This run uses the IHP SG13G2 PDK with a modified .lib file. The gates' delay, capacitance and power values were changed, so the results differ from those of the original IHP SG13G2. The other PDK files (.lef, .gds, wire RC) are unchanged.

===== src/rtl/gp_regs_pkg.sv =====
// -----------------------------------------------------------------------------
// gp_regs_pkg
// Shared definitions for the general-purpose register file:
//   - FunSel encodings (FS_DEC, FS_INC, FS_LOAD, FS_CLR)
//   - next_val(): next-state and wrap/saturation event of one register
// Optional build macro: GP_REG_FILE_SATURATE_EN
//   defined   -> inc at all-ones and dec at zero saturate (event still flagged)
//   undefined -> modular wrap
// -----------------------------------------------------------------------------
package gp_regs_pkg;

  // Widest register next_val() can handle; narrower registers are zero-extended.
  localparam int unsigned GP_MAX_W = 64;

  localparam logic [1:0] FS_DEC  = 2'd0;
  localparam logic [1:0] FS_INC  = 2'd1;
  localparam logic [1:0] FS_LOAD = 2'd2;
  localparam logic [1:0] FS_CLR  = 2'd3;

  // Returns {wrap_evt, next}. 'w' is the true register width; all arithmetic is
  // masked to it so the all-ones / zero boundaries are those of the register.
  function automatic logic [GP_MAX_W:0] next_val(
    input logic [GP_MAX_W-1:0] cur,
    input logic [1:0]          fs,
    input logic [GP_MAX_W-1:0] i,
    input int unsigned         w
  );
    logic [GP_MAX_W-1:0] mask;
    logic [GP_MAX_W-1:0] curm;
    logic [GP_MAX_W-1:0] nxt;
    logic                evt;
    logic                is_max;
    logic                is_zero;

    if (w >= GP_MAX_W) begin
      mask = {GP_MAX_W{1'b1}};
    end else begin
      mask = (64'd1 << w) - 64'd1;
    end
    curm    = cur & mask;
    is_max  = (curm == mask);
    is_zero = (curm == 64'd0);
    evt     = 1'b0;
    nxt     = curm;

    case (fs)
      FS_DEC: begin
        evt = is_zero;
`ifdef GP_REG_FILE_SATURATE_EN
        nxt = is_zero ? curm : (curm - 64'd1);
`else
        nxt = (curm - 64'd1) & mask;
`endif
      end
      FS_INC: begin
        evt = is_max;
`ifdef GP_REG_FILE_SATURATE_EN
        nxt = is_max ? curm : (curm + 64'd1);
`else
        nxt = (curm + 64'd1) & mask;
`endif
      end
      FS_LOAD: begin
        evt = 1'b0;
        nxt = i & mask;
      end
      FS_CLR: begin
        evt = 1'b0;
        nxt = 64'd0;
      end
      default: begin
        evt = 1'b0;
        nxt = curm;
      end
    endcase

    return {evt, nxt};
  endfunction

endpackage


===== src/rtl/gp_reg_cell.sv =====
// -----------------------------------------------------------------------------
// gp_reg_cell
// One main register plus its one-deep shadow copy.
// Ports:
//   clk_i, rst_i     clock, synchronous active-high reset (clears main+shadow)
//   sel_n_i          active-low enable for the FunSel operation
//   fun_sel_i        operation (see gp_regs_pkg FS_*)
//   data_i           load data
//   save_i           shadow <= pre-edge main
//   restore_i        main <= shadow (overrides the FunSel operation)
//   val_o            current main register value
//   wrap_evt_o       combinational: this edge would wrap/saturate this register
// Honours GP_REG_FILE_SATURATE_EN through gp_regs_pkg::next_val().
// -----------------------------------------------------------------------------
module gp_reg_cell
  import gp_regs_pkg::*;
#(
  parameter int unsigned WIDTH = 8
) (
  input  logic             clk_i,
  input  logic             rst_i,
  input  logic             sel_n_i,
  input  logic [1:0]       fun_sel_i,
  input  logic [WIDTH-1:0] data_i,
  input  logic             save_i,
  input  logic             restore_i,
  output logic [WIDTH-1:0] val_o,
  output logic             wrap_evt_o
);

  logic [WIDTH-1:0]    r_q;
  logic [WIDTH-1:0]    r_d;
  logic [WIDTH-1:0]    s_q;
  logic [WIDTH-1:0]    s_d;
  logic [GP_MAX_W-1:0] cur_ext_s;
  logic [GP_MAX_W-1:0] din_ext_s;
  logic [GP_MAX_W:0]   nv_s;
  logic                evt_s;

  // Next-state selection: restore beats the FunSel op; save always snapshots
  // the pre-edge main value, so save+restore forms an atomic swap.
  always_comb begin
    cur_ext_s             = '0;
    cur_ext_s[WIDTH-1:0]  = r_q;
    din_ext_s             = '0;
    din_ext_s[WIDTH-1:0]  = data_i;
    nv_s                  = next_val(cur_ext_s, fun_sel_i, din_ext_s, WIDTH);
    r_d                   = r_q;
    s_d                   = s_q;
    evt_s                 = 1'b0;

    if (restore_i) begin
      r_d   = s_q;
      evt_s = 1'b0;
    end else if (!sel_n_i) begin
      r_d   = nv_s[WIDTH-1:0];
      evt_s = nv_s[GP_MAX_W];
    end else begin
      r_d   = r_q;
      evt_s = 1'b0;
    end

    if (save_i) begin
      s_d = r_q;
    end else begin
      s_d = s_q;
    end
  end

  // Main and shadow storage with synchronous reset.
  always_ff @(posedge clk_i) begin
    if (rst_i) begin
      r_q <= '0;
      s_q <= '0;
    end else begin
      r_q <= r_d;
      s_q <= s_d;
    end
  end

  assign val_o      = r_q;
  assign wrap_evt_o = evt_s;

endmodule


===== src/rtl/gp_reg_file.sv =====
// -----------------------------------------------------------------------------
// gp_reg_file
// NREGS x WIDTH general-purpose register file with inc/dec/load/clear,
// a one-deep shadow bank (save / restore / swap), two combinational read
// ports, a combinational zero vector and a registered one-cycle Wrap pulse.
// Ports:
//   CLK, RST          rising-edge clock, synchronous active-high reset
//   FunSel            0=dec 1=inc 2=load 3=clear
//   RegSel            active-low per-register enable
//   I                 load data
//   Save, Restore     shadow snapshot / shadow recall (both = swap)
//   OutASel, OutBSel  read indices; out-of-range indices read as 0
//   OutA, OutB        R[OutASel], R[OutBSel] (no write-through)
//   ZeroVec           bit k = (R[k] == 0)
//   Wrap              registered wrap/saturation pulse
// Optional build macro: GP_REG_FILE_SATURATE_EN (saturating inc/dec).
// -----------------------------------------------------------------------------
module gp_reg_file
  import gp_regs_pkg::*;
#(
  parameter  int unsigned WIDTH = 8,
  parameter  int unsigned NREGS = 4,
  localparam int unsigned SEL_W = $clog2(NREGS)
) (
  input  logic             CLK,
  input  logic             RST,
  input  logic [1:0]       FunSel,
  input  logic [NREGS-1:0] RegSel,
  input  logic [WIDTH-1:0] I,
  input  logic             Save,
  input  logic             Restore,
  input  logic [SEL_W-1:0] OutASel,
  input  logic [SEL_W-1:0] OutBSel,
  output logic [WIDTH-1:0] OutA,
  output logic [WIDTH-1:0] OutB,
  output logic [NREGS-1:0] ZeroVec,
  output logic             Wrap
);

  logic [WIDTH-1:0] vals_s [NREGS];
  logic [NREGS-1:0] evt_s;
  logic             wrap_d;
  logic             wrap_q;

  for (genvar k = 0; k < NREGS; k++) begin : g_cell
    gp_reg_cell #(
      .WIDTH (WIDTH)
    ) u_cell (
      .clk_i      (CLK),
      .rst_i      (RST),
      .sel_n_i    (RegSel[k]),
      .fun_sel_i  (FunSel),
      .data_i     (I),
      .save_i     (Save),
      .restore_i  (Restore),
      .val_o      (vals_s[k]),
      .wrap_evt_o (evt_s[k])
    );
  end

  // Cells already suppress their event during Restore, so a plain OR suffices.
  always_comb begin
    wrap_d = |evt_s;
  end

  // Wrap pulse register.
  always_ff @(posedge CLK) begin
    if (RST) begin
      wrap_q <= 1'b0;
    end else begin
      wrap_q <= wrap_d;
    end
  end

  assign Wrap = wrap_q;

  // Read muxes and zero vector; an index with no matching register reads 0.
  always_comb begin
    OutA    = '0;
    OutB    = '0;
    ZeroVec = '0;
    for (int k = 0; k < NREGS; k++) begin
      if (OutASel == SEL_W'(k)) begin
        OutA = vals_s[k];
      end else begin
        OutA = OutA;
      end
      if (OutBSel == SEL_W'(k)) begin
        OutB = vals_s[k];
      end else begin
        OutB = OutB;
      end
      ZeroVec[k] = (vals_s[k] == '0);
    end
  end

endmodule


===== config.mk =====
export PLATFORM = ihp-sg13g2
export DESIGN_NAME = gp_reg_file
export DESIGN_NICKNAME = d
export VERILOG_FILES = /design/src/rtl/gp_regs_pkg.sv /design/src/rtl/gp_reg_cell.sv /design/src/rtl/gp_reg_file.sv
export SDC_FILE = /design/constraint.sdc
export NUM_CORES = 1
export LEC_CHECK = 0
export BUFFER_PORTS_ARGS = -buffer_cell sg13g2_buf_1
export CAP_MARGIN = 10
export CORE_ASPECT_RATIO = 1.4
export CORE_MARGIN = 20
export CORE_UTILIZATION = 50
export DETAILED_ROUTE_END_ITERATION = 7
export LIB_FILES = /design/modified/sg13g2_stdcell_typ_1p20V_25C.lib
export PLACE_DENSITY_LB_ADDON = 0.25
export SYNTH_ARGS = -nofsm -noshare
export SYNTH_HDL_FRONTEND = slang
export SYNTH_SLANG_ARGS = --single-unit

===== constraint.sdc =====
create_clock -name CLK -period 1.4 [get_ports CLK]
set_clock_uncertainty 0.15 [all_clocks]
set_input_delay 0.14 -clock CLK [delete_from_list [all_inputs] [get_ports CLK]]
set_output_delay 0.14 -clock CLK [all_outputs]
set_load 0.005 [all_outputs]

===== ihp-sg13g2_excerpts/config.mk =====
# Excerpt of ihp-sg13g2/config.mk
# The design's config.mk overrides what is set with ?=.
export DONT_USE_CELLS += \
sg13g2_lgcp_1 \
sg13g2_sighold \
sg13g2_slgcp_1 \
sg13g2_dfrbp_2
export MIN_ROUTING_LAYER    ?= Metal2
export MAX_ROUTING_LAYER    ?= Metal5

===== ihp-sg13g2_excerpts/tech.lef =====
# Excerpt of ihp-sg13g2/lef/sg13g2_tech.lef
LAYER Metal1
  TYPE ROUTING ;
  DIRECTION HORIZONTAL ;
  PITCH 0.42 ;
  WIDTH 0.16 ;
END Metal1
LAYER Metal2
  TYPE ROUTING ;
  DIRECTION VERTICAL ;
  PITCH 0.48 ;
  WIDTH 0.20 ;
END Metal2
LAYER Metal3
  TYPE ROUTING ;
  DIRECTION HORIZONTAL ;
  PITCH 0.42 ;
  WIDTH 0.20 ;
END Metal3
LAYER Metal4
  TYPE ROUTING ;
  DIRECTION VERTICAL ;
  PITCH 0.48 ;
  WIDTH 0.20 ;
END Metal4
LAYER Metal5
  TYPE ROUTING ;
  DIRECTION HORIZONTAL ;
  PITCH 0.42 ;
  WIDTH 0.20 ;
END Metal5
# Excerpt of ihp-sg13g2/lef/sg13g2_stdcell.lef
SITE CoreSite
  CLASS CORE ;
  SIZE 0.48 BY 3.78 ;
END CoreSite

===== ihp-sg13g2_excerpts/setRC.tcl =====
# Excerpt of ihp-sg13g2/setRC.tcl
# kohm/um and pF/um, for estimates until the routed wires are extracted.
set_layer_rc -layer Metal2 -resistance 2.53519E-03 -capacitance 1.69121E-04
set_layer_rc -layer Metal3 -resistance 1.54329E-03 -capacitance 1.82832E-04
set_layer_rc -layer Metal4 -resistance 6.31424E-04 -capacitance 1.66454E-04
set_layer_rc -layer Metal5 -resistance 6.84051E-04 -capacitance 8.57431E-05
set_wire_rc -signal -resistance 2.07259E-03 -capacitance 1.73072E-04
set_wire_rc -clock -resistance 2.48603E-03 -capacitance 1.44812E-04

===== ihp-sg13g2_excerpts/modified/cells.lib =====
/* modified .lib: these are not the original PDK's values */
/* Excerpt of the modified library that the flow read. It holds, for a selection of cell families,
   the type with the most instances after synthesis of the first run. Some cells of the worst setup
   path after synthesis of the first run are included. Some of that path's arcs have their delay
   table, with only the index points near the path's slews and loads. Of an arc's conditions, only
   those that set its delay on the path are kept. Further tables are examples, with their first few
   index points only. Other cells, attributes and tables are omitted. */
/* /design/modified/sg13g2_stdcell_typ_1p20V_25C.lib (modified) */
library (sg13g2_stdcell_typ_1p20V_25C) {
  delay_model : table_lookup;
  capacitive_load_unit (1,pf);
  leakage_power_unit : "1pW";
  time_unit : "1ns";
  voltage_unit : "1V";
  input_threshold_pct_fall : 50;
  input_threshold_pct_rise : 50;
  nom_voltage : 1.2;
  output_threshold_pct_fall : 50;
  output_threshold_pct_rise : 50;
  slew_lower_threshold_pct_fall : 20;
  slew_lower_threshold_pct_rise : 20;
  slew_upper_threshold_pct_fall : 80;
  slew_upper_threshold_pct_rise : 80;
  power_lut_template (POWER_7x7ds1) {
    variable_1 : input_transition_time;
    variable_2 : total_output_net_capacitance;
  }
  lu_table_template (TIMING_DELAY_7x7ds1) {
    variable_1 : input_net_transition;
    variable_2 : total_output_net_capacitance;
  }
  power_lut_template (passive_POWER_7x1ds1) {
    variable_1 : input_transition_time;
  }
  cell (sg13g2_a21oi_1) {
    area : 9.072;
    cell_leakage_power : 131.649;
    pin (Y) {
      direction : "output";
      function : "!((A1*A2)+B1)";
      internal_power () {
        related_pin : "B1";
        rise_power (POWER_7x7ds1) {
          index_1 ("0.0186, 0.0966");
          index_2 ("0.001, 0.0234, 0.039");
          values ( \
            "0.00112444, 0.00134879, 0.00132809", \
            "0.00109463, 0.00122401, 0.00124809" \
          );
        }
      }
    }
    pin (A1) {
      direction : "input";
      capacitance : 0.0030742;
    }
    pin (A2) {
      direction : "input";
      capacitance : 0.00311048;
    }
    pin (B1) {
      direction : "input";
      capacitance : 0.00293586;
    }
  }
  cell (sg13g2_a22oi_1) {
    area : 10.8486;
    pin (Y) {
      direction : "output";
      function : "!((A1*A2)+(B1*B2))";
      timing () {
        related_pin : "B2";
        timing_sense : negative_unate;
        timing_type : combinational;
        when : "(A1 * !A2)";
        cell_rise (TIMING_DELAY_7x7ds1) {
          index_1 ("0.0966, 0.174, 0.3294");
          index_2 ("0.001, 0.0234, 0.039");
          values ( \
            "0.0698137, 0.197154, 0.279414", \
            "0.0859041, 0.227836, 0.310921", \
            "0.107643, 0.282335, 0.373117" \
          );
        }
      }
    }
    pin (A1) {
      direction : "input";
      capacitance : 0.00316568;
    }
    pin (A2) {
      direction : "input";
      capacitance : 0.0031576;
    }
    pin (B1) {
      direction : "input";
      capacitance : 0.00309863;
    }
    pin (B2) {
      direction : "input";
      capacitance : 0.0030757;
    }
  }
  cell (sg13g2_and2_1) {
    area : 9.072;
    cell_leakage_power : 161.004;
    pin (X) {
      direction : "output";
      function : "(A*B)";
      timing () {
        related_pin : "B";
        timing_sense : positive_unate;
        timing_type : combinational;
        cell_fall (TIMING_DELAY_7x7ds1) {
          index_1 ("0.0186, 0.0966");
          index_2 ("0.001, 0.0234, 0.039");
          values ( \
            "0.0503847, 0.0967313, 0.125475", \
            "0.07984, 0.127114, 0.155975" \
          );
        }
      }
    }
    pin (A) {
      direction : "input";
      capacitance : 0.00292394;
    }
    pin (B) {
      direction : "input";
      capacitance : 0.00291654;
    }
  }
  cell (sg13g2_buf_1) {
    area : 7.2576;
    cell_leakage_power : 151.134;
    pin (X) {
      direction : "output";
      function : "A";
    }
    pin (A) {
      direction : "input";
      capacitance : 0.00276134;
    }
  }
  cell (sg13g2_buf_2) {
    area : 9.072;
    pin (X) {
      direction : "output";
      function : "A";
      timing () {
        related_pin : "A";
        timing_sense : positive_unate;
        timing_type : combinational;
        cell_fall (TIMING_DELAY_7x7ds1) {
          index_1 ("0.0186, 0.0966, 0.174");
          index_2 ("0.001, 0.0468");
          values ( \
            "0.0476172, 0.095603", \
            "0.0759164, 0.124916", \
            "0.094522, 0.145007" \
          );
        }
      }
    }
    pin (A) {
      direction : "input";
      capacitance : 0.0031955;
    }
  }
  cell (sg13g2_dfrbpq_1) {
    area : 48.9888;
    cell_leakage_power : 393.097;
    pin (Q) {
      direction : "output";
      function : "IQ";
      timing () {
        related_pin : "CLK";
        timing_sense : non_unate;
        timing_type : rising_edge;
        cell_rise (TIMING_DELAY_7x7ds1) {
          index_1 ("0.0186, 0.0966");
          index_2 ("0.001, 0.0234, 0.039");
          values ( \
            "0.0890978, 0.126287, 0.150977", \
            "0.110513, 0.14803, 0.172786" \
          );
        }
      }
    }
    pin (CLK) {
      direction : "input";
      capacitance : 0.00354519;
      internal_power () {
        rise_power (passive_POWER_7x1ds1) {
          index_1 ("0.0186, 0.0966, 0.174");
          values ( \
            "0.00596527, 0.00575667, 0.00577093" \
          );
        }
      }
    }
    pin (D) {
      direction : "input";
      capacitance : 0.00181711;
    }
    pin (RESET_B) {
      direction : "input";
      capacitance : 0.00651092;
    }
    ff (IQ,IQN) {
      clear : "RESET_B'";
      clocked_on : "CLK";
      next_state : "D";
    }
  }
  cell (sg13g2_inv_1) {
    area : 5.4432;
    cell_leakage_power : 56.7029;
    pin (Y) {
      direction : "output";
      function : "!(A)";
      timing () {
        related_pin : "A";
        timing_sense : negative_unate;
        timing_type : combinational;
        cell_rise (TIMING_DELAY_7x7ds1) {
          index_1 ("0.0186, 0.0966, 0.174");
          index_2 ("0.001, 0.0234");
          values ( \
            "0.0111049, 0.0458443", \
            "0.02151, 0.0687847", \
            "0.026708, 0.0869562" \
          );
        }
      }
    }
    pin (A) {
      direction : "input";
      capacitance : 0.00346961;
    }
  }
  cell (sg13g2_mux4_1) {
    area : 38.1024;
    cell_leakage_power : 376.63;
    pin (X) {
      direction : "output";
      function : "(A0*(!S0*!S1))+(A1*(S0*!S1))+(A2*(!S0*S1))+(A3*(S0*S1))";
      timing () {
        related_pin : "A0";
        timing_sense : positive_unate;
        timing_type : combinational;
        cell_rise (TIMING_DELAY_7x7ds1) {
          index_1 ("0.0186, 0.0966, 0.174");
          index_2 ("0.001, 0.0234");
          values ( \
            "0.0714964, 0.112931", \
            "0.0886319, 0.130137", \
            "0.102962, 0.144959" \
          );
        }
      }
      internal_power () {
        related_pin : "S1";
        rise_power (POWER_7x7ds1) {
          index_1 ("0.0186, 0.0966, 0.174");
          index_2 ("0.001, 0.0234");
          values ( \
            "0.00513116, 0.00533761", \
            "0.00533361, 0.00558367", \
            "0.00552126, 0.00571038" \
          );
        }
      }
    }
    pin (A0) {
      direction : "input";
      capacitance : 0.00342235;
    }
    pin (A1) {
      direction : "input";
      capacitance : 0.00339448;
    }
    pin (A2) {
      direction : "input";
      capacitance : 0.00342069;
    }
    pin (A3) {
      direction : "input";
      capacitance : 0.00349666;
    }
    pin (S0) {
      direction : "input";
      capacitance : 0.010146;
    }
    pin (S1) {
      direction : "input";
      capacitance : 0.0061722;
    }
  }
  cell (sg13g2_nand2_1) {
    area : 7.2576;
    cell_leakage_power : 116.994;
    pin (Y) {
      direction : "output";
      function : "!(A*B)";
    }
    pin (A) {
      direction : "input";
      capacitance : 0.00337654;
    }
    pin (B) {
      direction : "input";
      capacitance : 0.0034844;
    }
  }
  cell (sg13g2_nand4_1) {
    area : 10.8864;
    pin (Y) {
      direction : "output";
      function : "!(A*B*C*D)";
      timing () {
        related_pin : "D";
        timing_sense : negative_unate;
        timing_type : combinational;
        cell_fall (TIMING_DELAY_7x7ds1) {
          index_1 ("0.0186, 0.0966");
          index_2 ("0.001, 0.0234");
          values ( \
            "0.0738311, 0.232192", \
            "0.0968267, 0.258087" \
          );
        }
      }
    }
    pin (A) {
      direction : "input";
      capacitance : 0.00335911;
    }
    pin (B) {
      direction : "input";
      capacitance : 0.0035221;
    }
    pin (C) {
      direction : "input";
      capacitance : 0.00354401;
    }
    pin (D) {
      direction : "input";
      capacitance : 0.00350923;
    }
  }
  cell (sg13g2_nor2_1) {
    area : 7.2576;
    cell_leakage_power : 92.8743;
    pin (Y) {
      direction : "output";
      function : "!(A+B)";
    }
    pin (A) {
      direction : "input";
      capacitance : 0.00386166;
    }
    pin (B) {
      direction : "input";
      capacitance : 0.00370721;
    }
  }
  cell (sg13g2_nor2b_2) {
    area : 12.7008;
    pin (Y) {
      direction : "output";
      function : "!(A+!B_N)";
      timing () {
        related_pin : "A";
        timing_sense : negative_unate;
        timing_type : combinational;
        cell_rise (TIMING_DELAY_7x7ds1) {
          index_1 ("0.0186, 0.0966");
          index_2 ("0.001, 0.0468, 0.078");
          values ( \
            "0.0181259, 0.0984816, 0.151684", \
            "0.0302701, 0.119323, 0.172609" \
          );
        }
      }
    }
    pin (A) {
      direction : "input";
      capacitance : 0.007203;
    }
    pin (B_N) {
      direction : "input";
      capacitance : 0.0034042;
    }
  }
  cell (sg13g2_o21ai_1) {
    area : 9.072;
    cell_leakage_power : 174.763;
    pin (Y) {
      direction : "output";
      function : "!((A1+A2)*B1)";
      timing () {
        related_pin : "A1";
        timing_sense : negative_unate;
        timing_type : combinational;
        cell_rise (TIMING_DELAY_7x7ds1) {
          index_1 ("0.0186, 0.0966, 0.174");
          index_2 ("0.001, 0.0234");
          values ( \
            "0.0447838, 0.14983", \
            "0.0638834, 0.171541", \
            "0.0763023, 0.190123" \
          );
        }
      }
    }
    pin (A1) {
      direction : "input";
      capacitance : 0.00364127;
    }
    pin (A2) {
      direction : "input";
      capacitance : 0.00360785;
    }
    pin (B1) {
      direction : "input";
      capacitance : 0.0034664;
    }
  }
  cell (sg13g2_or2_1) {
    area : 9.072;
    cell_leakage_power : 90.767;
    pin (X) {
      direction : "output";
      function : "(A+B)";
      timing () {
        related_pin : "A";
        timing_sense : positive_unate;
        timing_type : combinational;
        cell_rise (TIMING_DELAY_7x7ds1) {
          index_1 ("0.0186, 0.0966");
          index_2 ("0.001, 0.0234, 0.039");
          values ( \
            "0.030438, 0.0660641, 0.089518", \
            "0.0505064, 0.0864151, 0.109898" \
          );
        }
      }
    }
    pin (A) {
      direction : "input";
      capacitance : 0.00254281;
    }
    pin (B) {
      direction : "input";
      capacitance : 0.00236603;
    }
  }
  cell (sg13g2_tiehi) {
    area : 7.2576;
    cell_leakage_power : 79.5506;
    pin (L_HI) {
      direction : "output";
      function : "1";
    }
  }
  cell (sg13g2_xnor2_1) {
    area : 14.5152;
    cell_leakage_power : 167.5;
    pin (Y) {
      direction : "output";
      function : "!(A^B)";
      timing () {
        related_pin : "A";
        timing_sense : non_unate;
        timing_type : combinational;
        cell_rise (TIMING_DELAY_7x7ds1) {
          index_1 ("0.0186, 0.0966, 0.174");
          index_2 ("0.001, 0.0234");
          values ( \
            "0.0342695, 0.117441", \
            "0.0516208, 0.137707", \
            "0.0623997, 0.155211" \
          );
        }
      }
    }
    pin (A) {
      direction : "input";
      capacitance : 0.00590288;
    }
    pin (B) {
      direction : "input";
      capacitance : 0.00534273;
    }
  }
}

Results with the modified .lib:
# Word level (Yosys, flattened, before mapping)
# Index checks and enable logic that the tools add are counted.
# word_totals
reg_bits	65
input_bits	22
wordCells	79
# op_classes
eq_ne	17
n_addsub	8
n_mux	32
n_reduce_logical	13
# ops
cell	n
64-bit logical NOT	4
8-bit 2-to-1 mux	16
8-bit one-hot mux with 4 select lines	4
8-bit by 1-bit adder with 8-bit output (second input constant)	4
8-bit == test (second input constant)	4
8-bit logical NOT	4
8-bit by 1-bit subtractor with 8-bit output (second input constant)	4
2-bit == test (second input constant)	6
1-bit one-hot mux with 3 select lines	4
1-bit 2-to-1 mux	8
2-bit by 1-bit != test with 1-bit output (second input constant)	4
2-bit by 1-bit == test with 1-bit output (second input constant)	3
2-bit logical NOT	3
4-bit OR reduction	1
2-bit OR reduction	1

# Longest topological paths before layout
# Gate-level depths: netlist of the first run.
# depth
ltp_word	6
ltp_mapped	9
mapped_depth_nobuf	6

# By module
# From an unflattened synthesis of the first run, not the netlist that was laid out.
# unflattened
cells_unflattened	728
hier_area_um2	10270.4
# by_module_without_submodules
module	cells_each	instances	area_per_inst_um2
gp_reg_cell	173	4	2320.4
gp_reg_file	36	1	988.8

# Least setup slack after synthesis of the first run
# OpenSTA, ideal clock, no wires.
# synth_path
path_kind	input to register
startpoint	input FunSel[1]
endpoint	register g_cell[3].u_cell.r_q[6]
setup_time_ps	66
arrival_ps	764
path_slack_ps	420
required_time_ps	1184
n_path_buf	2
path_stages	8
cell_sequence	buf_2 nor2b_2 buf_8 nand4_1 a22oi_1 a21o_1 nand3_1 and2_1
# synth_between
elab_chain_len	4
word_cells_on_any_way	7
cone_classes	3 x eq/ne; 3 x mux; 1 x reduce/logical
# synth_rtl
item	line_no	text
start, declared	gp_reg_file.sv:27	input logic [1:0] FunSel,
2-bit == test, or another cell as far along	gp_regs_pkg.sv:46	case (fs)
8-bit one-hot mux with 4 select lines *	gp_regs_pkg.sv:46	
8-bit 2-to-1 mux *	gp_reg_cell.sv:55	end else if (!sel_n_i) begin
8-bit 2-to-1 mux *	gp_reg_cell.sv:52	if (restore_i) begin
end signal, assigned	gp_reg_cell.sv:76	r_q <= r_d;
end, declared	gp_reg_cell.sv:31	logic [WIDTH-1:0] r_q;
# Every way passes the cells marked *; elsewhere a longest branch is shown, timed or not. The select of a mux whose other input is x is not followed.
# A chain may end at the register's enable or synchronous reset.

# Worst setup path after layout of the first run
# layout_path
startpoint	input Restore
endpoint	register g_cell[1].u_cell.r_q[1]
# layout_between
elab_chain_len	1
word_cells_on_any_way	2
cone_classes	1 x eq/ne; 1 x mux
# layout_rtl
item	line_no	text
start, declared	gp_reg_file.sv:31	input logic Restore,
2-bit by 1-bit != test with 1-bit output (no line) or 8-bit 2-to-1 mux (tied branches)	n/a	
end signal, assigned	gp_reg_cell.sv:76	
end, declared	gp_reg_cell.sv:31	
# Several ways; a longest one is shown, not always the timed one.

# Cells and area after synthesis of the first run, for the excerpt's cell types
# synth_cells_by_type
lib_cell	n	total_area_um2
a21oi_1	75	680.4
nand2_1	71	515.3
dfrbpq_1	65	3184.3
buf_1	58	420.9
nor2_1	49	355.6
o21ai_1	44	399.2
inv_1	25	136.1
mux4_1	16	609.6
and2_1	15	136.1
a22oi_1	14	151.9
buf_2	13	117.9
xnor2_1	7	101.6
nand4_1	7	76.2
or2_1	6	54.4
nor2b_2	2	25.4
tiehi	1	7.3
types not in the excerpt (17)	182	2101.1
total	650	9073.3

# Worst setup path after synthesis of the first run, arc by arc
# OpenSTA, ideal clock, no wires.
# synth_path_start
path_kind	input to register
port_arrival_ns	0.1400
# synth_path_arcs
lib_cell	pins	edge_in_out	input_transition_ns	fanout	output_load_pF	arc_delay_ns
buf_2	A -> X	fall -> fall	0.0000	7	0.0265	0.0675
nor2b_2	A -> Y	fall -> rise	0.0408	3	0.0165	0.0496
buf_8	A -> X	rise -> rise	0.0519	10	0.0344	0.0664
nand4_1	D -> Y	rise -> fall	0.0249	3	0.0093	0.1347
a22oi_1	B2 -> Y	fall -> rise	0.1288	2	0.0063	0.1082
a21o_1	B1 -> X	rise -> rise	0.0912	1	0.0034	0.0836
nand3_1	A -> Y	rise -> fall	0.0274	1	0.0029	0.0518
and2_1	B -> X	fall -> fall	0.0462	1	0.0018	0.0625
# synth_capture
arrival_ns	0.7643
required_time_ns	1.1838
path_slack_ns	0.4196

Results with the modified .lib:
==> reports/summary.log, run 1 <==
[floorplanning] Tap Count 0
[logic_synthesis] mux cell area share after synthesis 8.719%
[min_path] worst min-delay path class register to register
[clocking] clock tree sinks 65
[floorplanning] initial cell density of the core 51.68%
[placement] routability congestion estimate 0.5409
[logic_synthesis] share of the synthesized area in compound gates (AO/OA/AOI/OAI) 17.93%
[sta] setup violators final 0
[global_routing] aggregate global routing overflow 0
[setup_path] largest stage delay on the critical path 0.29 ns
[setup_path] Top Family by Delay on Critical Path buffers and inverters
[global_routing] vias in the first global route 4937
[logic_synthesis] simple logic cell fraction of the synthesized area 27.42%
[clocking] TritonCTS clock tree built
[power_and_ir_drop] Net Sw Power 1.394 mW
[power_and_ir_drop] power per cell area 383.4 nW/µm²
[setup_path] maximum net fanout on the critical path 8
[drt] DRC errors left 0
[placement] dpl hpwl 17.04 mm
[power_and_ir_drop] Lkg Pwr 610.2 nW
[power_and_ir_drop] internal power 2.737 mW
[power_and_ir_drop] portion of total power attributed to the clock network 47.5%
[sta] Final Hold Vio Count 0
[global_routing] pin count of the biggest net entering global routing 17
[setup_path] critical path's slowest cell dlygate4sd3_1
[sta] pins over their fanout limit 1
[drt] mean routed wirelength per cell 27.28 µm
[floorplanning] chip width 153.9 µm
[floorplanning] number of cell rows 41
[clocking] TritonCTS Buffers 17
[clocking] master cell of the clock root buffer buf_8
[logic_synthesis] area share of xor/xnor cells in the synthesized design 2.240%
[drt] total routed wirelength 21.94 mm
[global_routing] number of antenna violations at the first check in global routing 0
[power_and_ir_drop] proportion of power drawn by combinational gates 16.4%
[clocking] post-CTS clock slew at the launch and capture registers of the worst setup and hold paths 0.02 ns
[clocking] count of buffers added by post-CTS timing repair for setup 0
[layout] proportion of layout cells with a drive suffix above 1 3.358%
[logic_synthesis] Avg Cell Area, Syn 13.96 µm²
[floorplanning] die height 199.4 µm
[sta] final worst path period need 1.264 ns
[logic_synthesis] top cells by area, synth dfrbpq_1, a21oi_1, mux4_1
[clocking] maximum level of the CTS H-tree 4
[setup_path] CP Data Arrival Time 1.30 ns
[sta] peak clock frequency supported by timing 791.1 MHz
[logic_synthesis] combinational family with the most area after synthesis simple AND/OR/NAND/NOR gates
[layout] antenna cell count 0
[floorplanning] Die Area 30680 µm²
[placement] number of I/O port buffers 42
[sta] Worst-Margin Slew 0.3696 ns
[sta] portion of the clock cycle consumed by the worst path in the final layout 90.29%
[setup_path] launching element type of the critical path primary input
[sta] max-slew headroom at the worst pin 85.26%
[clocking] CTS Buffer Depth 2
[logic_synthesis] Syn Inst Count 650
[drt] average via count per standard cell 6.509
[setup_path] most frequent cell on the critical path dlygate4sd3_1
[logic_synthesis] count of different cell masters after synthesis 33
[logic_synthesis] flip-flop and latch count after synthesis 65
[power_and_ir_drop] worst vdd rail ir drop 12040 µV
[global_routing] global-route wire length before repair 33.60 mm
[drt] total iterations of the first detailed-routing run 5
[floorplanning] number of top-level pins 43
[logic_synthesis] most frequent cells after synthesis a21oi_1, nand2_1, dfrbpq_1, buf_1, nor2_1
[logic_synthesis] Primary FF master, synth dfrbpq_1
[sta] RSZ-0062 raised after global routing false
[setup_path] Setup Crit Path Kind primary input to register
[power_and_ir_drop] sequential fraction of design power 36.2%
[logic_synthesis] Post-Syn Area 9074 µm²
[sta] Slew Viols, Final 0
[drt] violation count after the first detailed-routing iteration 384
[logic_synthesis] fraction of the yosys area taken by sequential cells 35.10%
[logic_synthesis] synth warn 1
[outcome] violated checks max-fanout violations
[floorplanning] placeable core area 17560 µm²
[setup_path] Setup crit end kind register
[drt] routed vias 5233
[setup_path] critical-path cell list dlygate4sd3_1, buf_1, inv_1, buf_2, nand2_1, a221oi_1, nor4_1, dlygate4sd3_1
[job] maximum capacitance violations 0
[layout] nets@finish 813
[logic_synthesis] most frequently used cell type in the post-synthesis netlist a21oi_1
[layout] growth of design area from synthesis to finish 18.76%
[clocking] clock latency reported for the late side of the worst-skew pair 0.25 ns
[setup_path] Crit path required time 1.43 ns
[setup_path] combined buffer and inverter count along the critical path 5
[global_routing] gr usage total 9.813%
[drt] remaining antenna violation count 0
[sta] final-layout worst hold slack 0.02262 ns
[logic_synthesis] post-synth top area cell dfrbpq_1
[sta] total negative slack 0 ns
[power_and_ir_drop] switch share 33.75%
[outcome] status finished with violations
[logic_synthesis] share of the synthesized area in the top cell type 35.10%
[final timing paths]
kind / startpoint / end / slack (ns) / cells past startpoint
worst max-delay path: Restore / g_cell[1].u_cell.val_o[1] / 0.14 / 8
worst min-delay path: g_cell[3].u_cell.s_q[2] / g_cell[3].u_cell.val_o[2] / 0.02 / 2
worst max register to register: g_cell[2].u_cell.val_o[0] / Wrap / 0.29 / 7
worst min register to register: g_cell[3].u_cell.s_q[2] / g_cell[3].u_cell.val_o[2] / 0.02 / 2
[logic make-up after synthesis]
| kind of cell | after synthesis |
|---|---|
| XOR/XNOR | 14 |
| multiplexers | 26 |
| flip-flops | 65 |
| AO/OA/AOI/OAI | 162 |
| other | 1 |
| buffers and inverters | 100 |
| AND/OR/NAND/NOR | 282 |
[final cells by class]
type                            count  area (µm²)
Inverter                           25       136.1
Clock inverter                     15       81.65
Sequential cell                    65        3184
Multi-Input combinational cell    484        5109
Clock buffer                       17       749.3
Tie cell                           65       471.7
Fill cell                         984        6780
Timing Repair Buffer              133        1043
[power groups by stage]
stage          logic, mW  clock network, mW  registers, mW
2_1_floorplan      0.506                  0           1.44
3_3_place_gp       0.633                  0           1.50
3_5_place_dp       0.650                  0           1.50
4_1_cts            0.663               1.99           1.49
5_1_grt            0.742               2.08           1.50
6_report           0.676               1.96           1.49
[worst reg2reg max path, stage by stage, from the launching register on]
cell      delay, ns
dfrbpq_1       0.16
buf_1          0.15
and4_1         0.20
nand4_1        0.18
mux2_1         0.08
nor2_1         0.04
nor4_1         0.03
nor3_1         0.05
[metal layers]
| layer | up-vias | global-route usage (%) | wire [µm] | share of wire [%] |
|---|---|---|---|---|
| Metal1 | 2559 | - | - | - |
| Metal2 | 2439 | 26.09 | 11160 | 51 |
| Metal3 | 235 | 14.36 | 9283 | 42 |
| Metal4 | 0 | 0.3316 | 1492 | 6.8 |
| Metal5 | - | 0 | 0 | 0 |
[flip-flops by register name, indices dropped and copies added, names as in the netlist]
name and cells:
g_cell.u_cell.s_q 32, Wrap 1, g_cell.u_cell.val_o 32
[layout by cell type (no fill, tap or decap), types with 8 or more instances in the layout]
master,instances
inv_1,40
and2_1,15
o21ai_1,44
mux4_1,16
nand2b_1,39
and3_1,8
nor2_1,49
buf_2,8
buf_1,118
nor2b_1,10
nor4_1,15
tiehi,65
a21o_1,14
dfrbpq_1,65
nand3_1,15
nand2_1,71
a21oi_1,75
mux2_1,10
a22oi_1,14
buf_16,16
nor3_1,30
a221oi_1,15
[repair_timing]
action / 4_1_cts / 5_1_grt
gates resized for setup: 0 / 0
hold endpoints to repair: 7 / 0
hold buffers: 7 / 0
setup endpoints to repair: 0 / 0
[through the flow]
stage | utilization [%] | cell area, µm² | cells | setup slack, ns | total power [mW]
floorplan | - | 9538 | 714 | 0.4195 | 1.949
global placement | 55.99 | 9830 | 765 | 0.2210 | 2.132
detailed placement | 55.99 | 9830 | 765 | 0.2019 | 2.151
CTS | 61.38 | 10780 | 804 | 0.1570 | 4.149
global route | 61.38 | 10780 | 804 | 0.1043 | 4.323
finish | 61.38 | 10780 | 804 | 0.1359 | 4.132
(Power assumes the default switching activity.)
==> inputs of run 2 (changes only) <==
BUFFER_PORTS_ARGS = -buffer_cell sg13g2_buf_2   (was -buffer_cell sg13g2_buf_1)
Results with the modified .lib:
==> run 2 against run 1 <==
Effect of this change: the run still ends with max-fanout violations unresolved; wire length decreased by 0.74%; total power up 0.61%; core utilization is 0.86 points higher; via count up 0.88%; clock-buffer cell count did not move; worst setup slack lost 0.087 ns; register-to-register slack lost 0.24 ns; cell area increased by 1.4%.
==> reports/summary.log, run 2 (same netlist as run 1, synthesis figures left out) <==
[setup_path] critical-path cell list buf_1, and4_1, and2_1, a21oi_1, mux2_1, a221oi_1, dlygate4sd3_1
[sta] peak clock frequency supported by timing 740.1 MHz
[sta] RSZ-0062 raised after global routing false
[drt] total iterations of the first detailed-routing run 5
[layout] nets@finish 820
[power_and_ir_drop] portion of total power attributed to the clock network 47.5%
[power_and_ir_drop] Net Sw Power 1.406 mW
[setup_path] Setup Crit Path Kind register to register
[placement] Inst Count DP 769
[outcome] violated checks max-fanout violations
[placement] dpl hpwl 16.98 mm
[setup_path] worst reg-to-reg path cell count 7
[power_and_ir_drop] internal power 2.751 mW
[clocking] TritonCTS Buffers 17
[setup_path] Top Family by Delay on Critical Path buffers and inverters
[global_routing] aggregate global routing overflow 0
[global_routing] number of antenna violations at the first check in global routing 0
[layout] Final Instance Count excl. Fillers 811
[drt] average via count per standard cell 6.509
[drt] remaining antenna violation count 0
[floorplanning] die height 199.4 µm
[sta] max-slew headroom at the worst pin 87.76%
[layout] layout filler cell count 961
[power_and_ir_drop] Lkg Pwr 606.4 nW
[layout] multi-input combinational cell area 5109 µm²
[min_path] Hold Crit Depth 2
[power_and_ir_drop] worst vdd rail ir drop 4708 µV
[setup_path] WP depth 7
[layout] growth of design area from synthesis to finish 20.42%
[drt] DRC errors left 0
[global_routing] global-route wire length before repair 33.92 mm
[sta] final-layout worst hold slack 0.02851 ns
[setup_path] Crit path required time 1.43 ns
[layout] FF/Latch Area 3184 µm²
[global_routing] pin count of the biggest net entering global routing 17
[floorplanning] initial cell density of the core 51.68%
[sta] Worst-Margin Slew 0.3070 ns
[clocking] CTS Buffer Depth 2
[job] maximum capacitance violations 0
[power_and_ir_drop] proportion of power drawn by combinational gates 16.7%
[global_routing] gr usage total 9.900%
[floorplanning] Tap Count 0
[floorplanning] number of cell rows 41
[drt] violation count after the first detailed-routing iteration 537
[floorplanning] placeable core area 17560 µm²
[sta] portion of the clock cycle consumed by the worst path in the final layout 96.51%
[floorplanning] chip width 153.9 µm
[sta] setup violators final 0
[clocking] TritonCTS clock tree built
[sta] final worst path period need 1.351 ns
[power_and_ir_drop] power per cell area 380.5 nW/µm²
[sta] total negative slack 0 ns
[setup_path] launching element type of the critical path register
[floorplanning] Die Area 30680 µm²
[floorplanning] number of top-level pins 43
[layout] leading cell types in the layout, fill and taps excluded buf_1, a21oi_1, nand2_1
[layout] post-layout instance area 10930 µm²
[power_and_ir_drop] sequential fraction of design power 35.9%
[layout] most frequent standard cell in the layout excluding fill and tap cells buf_1
[placement] number of I/O port buffers 42
[min_path] Min-Delay Startpoint g_cell[3].u_cell.s_q[2]
[setup_path] launch instance of the worst register-to-register path g_cell[1].u_cell.val_o[3]
[clocking] master cell of the clock root buffer buf_8
[min_path] worst min-delay path class register to register
[placement] routability congestion estimate 0.5617
[setup_path] maximum net fanout on the critical path 7
[clocking] number of gates resized after cts 0
[outcome] status finished with violations
[setup_path] reg-to-reg endpoint g_cell[1].u_cell.val_o[7]
[clocking] clock latency reported for the late side of the worst-skew pair 0.25 ns
[drt] mean routed wirelength per cell 26.85 µm
[placement] area post-placement 9932 µm²
[clocking] clock tree sinks 65
[layout] proportion of layout cells with a drive suffix above 1 8.261%
[clocking] post-CTS clock slew at the launch and capture registers of the worst setup and hold paths 0.02 ns
[layout] antenna cell count 0
[global_routing] vias in the first global route 5037
[setup_path] worst-case register-to-register setup slack 0.05 ns
[power_and_ir_drop] switch share 33.81%
[min_path] hold endpoint g_cell[3].u_cell.val_o[2]
[clocking] maximum level of the CTS H-tree 4
[sta] Final Hold Vio Count 0
[setup_path] Setup crit end kind register
[sta] pins over their fanout limit 1
[setup_path] CP Data Arrival Time 1.38 ns
[drt] routed vias 5279
[setup_path] largest stage delay on the critical path 0.31 ns
[drt] total routed wirelength 21.78 mm
[setup_path] combined buffer and inverter count along the critical path 2
[sta] Slew Viols, Final 0
[setup_path] critical path's slowest cell dlygate4sd3_1
[run 2: changes by cell type in the layout (fill, tap and decap cells not counted), sizes merged]
cell,change
buf,+4
dlygate4sd3,+3
[run 2: metrics by stage]
stage | util (%) | worst slack, ns | power (mW)
4_1_cts | 62.24 | 0.05821 | 4.174
3_5_place_dp | 56.57 | 0.1946 | 2.162
3_3_place_gp | 56.57 | 0.2101 | 2.146
5_1_grt | 62.24 | 0.0007561 | 4.342
6_report | 62.24 | 0.04883 | 4.157
2_1_floorplan | - | 0.4195 | 1.949
[run 2: worst max path at each step]
stage,start,end,slack (ns)
5_1_grt,g_cell[1].u_cell.val_o[3],g_cell[1].u_cell.val_o[7],0.0008
4_1_cts,g_cell[1].u_cell.val_o[3],g_cell[1].u_cell.val_o[7],0.06
6_report,g_cell[1].u_cell.val_o[3],g_cell[1].u_cell.val_o[7],0.05
3_3_place_gp,FunSel[1],g_cell[3].u_cell.val_o[6],0.21
3_5_place_dp,FunSel[1],g_cell[2].u_cell.val_o[6],0.19
2_1_floorplan,FunSel[1],g_cell[3].u_cell.val_o[6],0.42
[run 2: area by class of cell]
type                       instances  area share [%]
multi-input combinational        484           46.76
sequential                        65           29.14
timing repair buffer             140           10.93
clock buffer                      17           6.858
tie                               65           4.318
inverter                          25           1.245
clock inverter                    15          0.7473
[run 2: layer usage]
metal | wire length [µm] | vias up | track usage [%]
Metal5 | 17 | - | 0
Metal4 | 1837 | 2 | 0.7837
Metal3 | 9201 | 276 | 14.37
Metal2 | 10720 | 2421 | 26.03
Metal1 | - | 2580 | -
[run 2: repair_timing]
item / CTS / global route
setup buffers: 0 / 0
hold buffers: 10 / 0
hold endpoints to repair: 19 / 0
[run 2: power groups by stage]
stage	Clock [mW]	Sequential, mW	Combinational (mW)
finish	1.97	1.49	0.693
global route	2.08	1.50	0.762
CTS	2.00	1.49	0.679
detailed placement	0	1.50	0.662
global placement	0	1.50	0.649
floorplan	0	1.44	0.506
[run 2: tightest hold or removal path, stage by stage, from the launching register on]
cell	delay, ns
dfrbpq_1	0.10
nor2_1	0.04
nor3_1	0.02
==> inputs of run 3 (changes only) <==
PLACE_DENSITY = 0.74   (was not set)
PLACE_DENSITY_LB_ADDON = not set   (was 0.25)
Results with the modified .lib:
==> run 3 against run 2 <==
Effect of this change: the flow still finishes with violations (max-fanout violations); die area unchanged; non-clock buffer count shrank 9; total power down 0.67%; via count down 1.2%; wire length fell by 1.9%; combinational power fell by 2%; register-to-register slack improved by 0.09 ns; first-iteration DRC count shrank 13%; critical path type is now primary input to register; largest cell class unchanged.
==> reports/summary.log, run 3 (same netlist as run 1, synthesis figures left out) <==
[drt] total routed wirelength 21.37 mm
[layout] layout filler cell count 950
[floorplanning] Tap Count 0
[setup_path] Crit path required time 1.42 ns
[clocking] TritonCTS Buffers 17
[drt] average via count per standard cell 6.504
[drt] remaining antenna violation count 0
[sta] pins over their fanout limit 1
[placement] number of I/O port buffers 42
[clocking] TritonCTS clock tree built
[floorplanning] number of top-level pins 43
[clocking] post-CTS clock slew at the launch and capture registers of the worst setup and hold paths 0.02 ns
[layout] nets@finish 811
[drt] highest routing layer actually used Metal5
[global_routing] pin count of the biggest net entering global routing 17
[placement] dpl hpwl 16.64 mm
[power_and_ir_drop] power per cell area 380.6 nW/µm²
[setup_path] maximum net fanout on the critical path 8
[placement] area post-placement 9870 µm²
[clocking] CTS Buffer Depth 2
[floorplanning] number of cell rows 41
[sta] Final Hold Vio Count 0
[setup_path] Setup Crit Path Kind primary input to register
[job] maximum capacitance violations 0
[placement] Post-Place Worst Slack 0.2239 ns
[layout] growth of design area from synthesis to finish 19.56%
[placement] routability congestion estimate 0.5265
[power_and_ir_drop] worst vdd rail ir drop 7855 µV
[drt] Metal4 layer wire length in the routed design 1.738 mm
[layout] post-layout instance area 10850 µm²
[sta] peak clock frequency supported by timing 729.5 MHz
[clocking] clock latency reported for the late side of the worst-skew pair 0.25 ns
[floorplanning] chip width 153.9 µm
[sta] final worst path period need 1.371 ns
[sta] Slew Viols, Final 0
[global_routing] global-route wire length before repair 32.91 mm
[sta] Worst-Margin Slew 0.2967 ns
[min_path] worst min-delay path class primary input to register
[global_routing] gr usage total 9.572%
[drt] detailed-routing wirelength on Metal2 10.58 mm
[setup_path] launching element type of the critical path primary input
[layout] most frequent standard cell in the layout excluding fill and tap cells buf_1
[sta] total negative slack 0 ns
[floorplanning] die height 199.4 µm
[global_routing] vias in the first global route 4865
[setup_path] CP Data Arrival Time 1.39 ns
[layout] leading cell types in the layout, fill and taps excluded buf_1, a21oi_1, nand2_1
[sta] setup violators final 0
[sta] RSZ-0062 raised after global routing false
[outcome] violated checks max-fanout violations
[floorplanning] initial cell density of the core 51.68%
[outcome] status finished with violations
[drt] DR WL Metal3 9.028 mm
[drt] total iterations of the first detailed-routing run 4
[layout] antenna cell count 0
[layout] proportion of layout cells with a drive suffix above 1 8.105%
[sta] Worst Setup Slack, final 0.02925 ns
[setup_path] worst-case register-to-register setup slack 0.14 ns
[clocking] master cell of the clock root buffer buf_8
[power_and_ir_drop] Lkg Pwr 614.2 nW
[sta] max-slew headroom at the worst pin 88.17%
[layout] final core occ 61.79%
[floorplanning] placeable core area 17560 µm²
[clocking] clock tree sinks 65
[sta] portion of the clock cycle consumed by the worst path in the final layout 97.91%
[floorplanning] Die Area 30680 µm²
[global_routing] aggregate global routing overflow 0
[drt] violation count after the first detailed-routing iteration 465
[setup_path] Setup crit end kind register
[global_routing] number of antenna violations at the first check in global routing 0
[drt] mean routed wirelength per cell 26.65 µm
[clocking] maximum level of the CTS H-tree 4
[drt] DRC errors left 0
[drt] routed vias 5216
-- run 3: changes by cell type in the layout (fill, tap and decap cells not counted), sizes merged --
cell	delta
dlygate4sd3	-1
buf	-8
-- run 3: layout make-up --
type                            count  area [µm²]  share of cell area [%]
Clock buffer                       17       749.3                   6.908
Clock inverter                     15       81.65                  0.7526
Inverter                           25       136.1                   1.254
Multi-Input combinational cell    484        5109                   47.10
Sequential cell                    65        3184                   29.35
Tie cell                           65       471.7                   4.349
Timing Repair Buffer              131        1116                   10.29
-- run 3: where the power goes --
part,internal [mW],switching (mW)
clock network,1.11,0.846
logic,0.226,0.454
registers,1.41,0.0814
total,2.75,1.38
-- run 3: per-stage QoR --
step                hold WS, ns  power, mW  cells
floorplan               0.01331      1.949    714
global placement        0.02398      2.139    761
finish                 0.007908      4.129    802
detailed placement      0.02730      2.155    761
global route           0.008835      4.320    802
CTS                    0.002203      4.150    801
-- run 3: path summary, 6_finish.rpt --
path                        startpoint                         to  depth (start not counted)
min                          FunSel[1]  g_cell[0].u_cell.val_o[7]                          4
max                            Restore  g_cell[1].u_cell.val_o[4]                          8
max reg2reg  g_cell[1].u_cell.val_o[0]  g_cell[1].u_cell.val_o[4]                          7
min reg2reg    g_cell[3].u_cell.s_q[2]  g_cell[3].u_cell.val_o[2]                          2
-- run 3: repair_timing --
| item | 4_1_cts | 5_1_grt |
|---|---|---|
| setup endpoints to repair | 0 | 0 |
| resized for setup | 0 | 0 |
| hold buffers | 8 | 1 |
| setup buffers | 0 | 0 |
| hold endpoints to repair | 27 | 1 |
-- run 3: critical path: stages --
cell and delay, ns:
dlygate4sd3_1 0.29, buf_2 0.09, inv_1 0.10, buf_1 0.20, nand2_1 0.12, a221oi_1 0.11, nor4_1 0.05, dlygate4sd3_1 0.30
-- run 3: metal layers --
metal | global-route usage (%) | vias to the layer above
Metal3 | 13.89 | 269
Metal4 | 0.5727 | 2
Metal1 | - | 2567
Metal5 | 0 | -
Metal2 | 25.35 | 2378
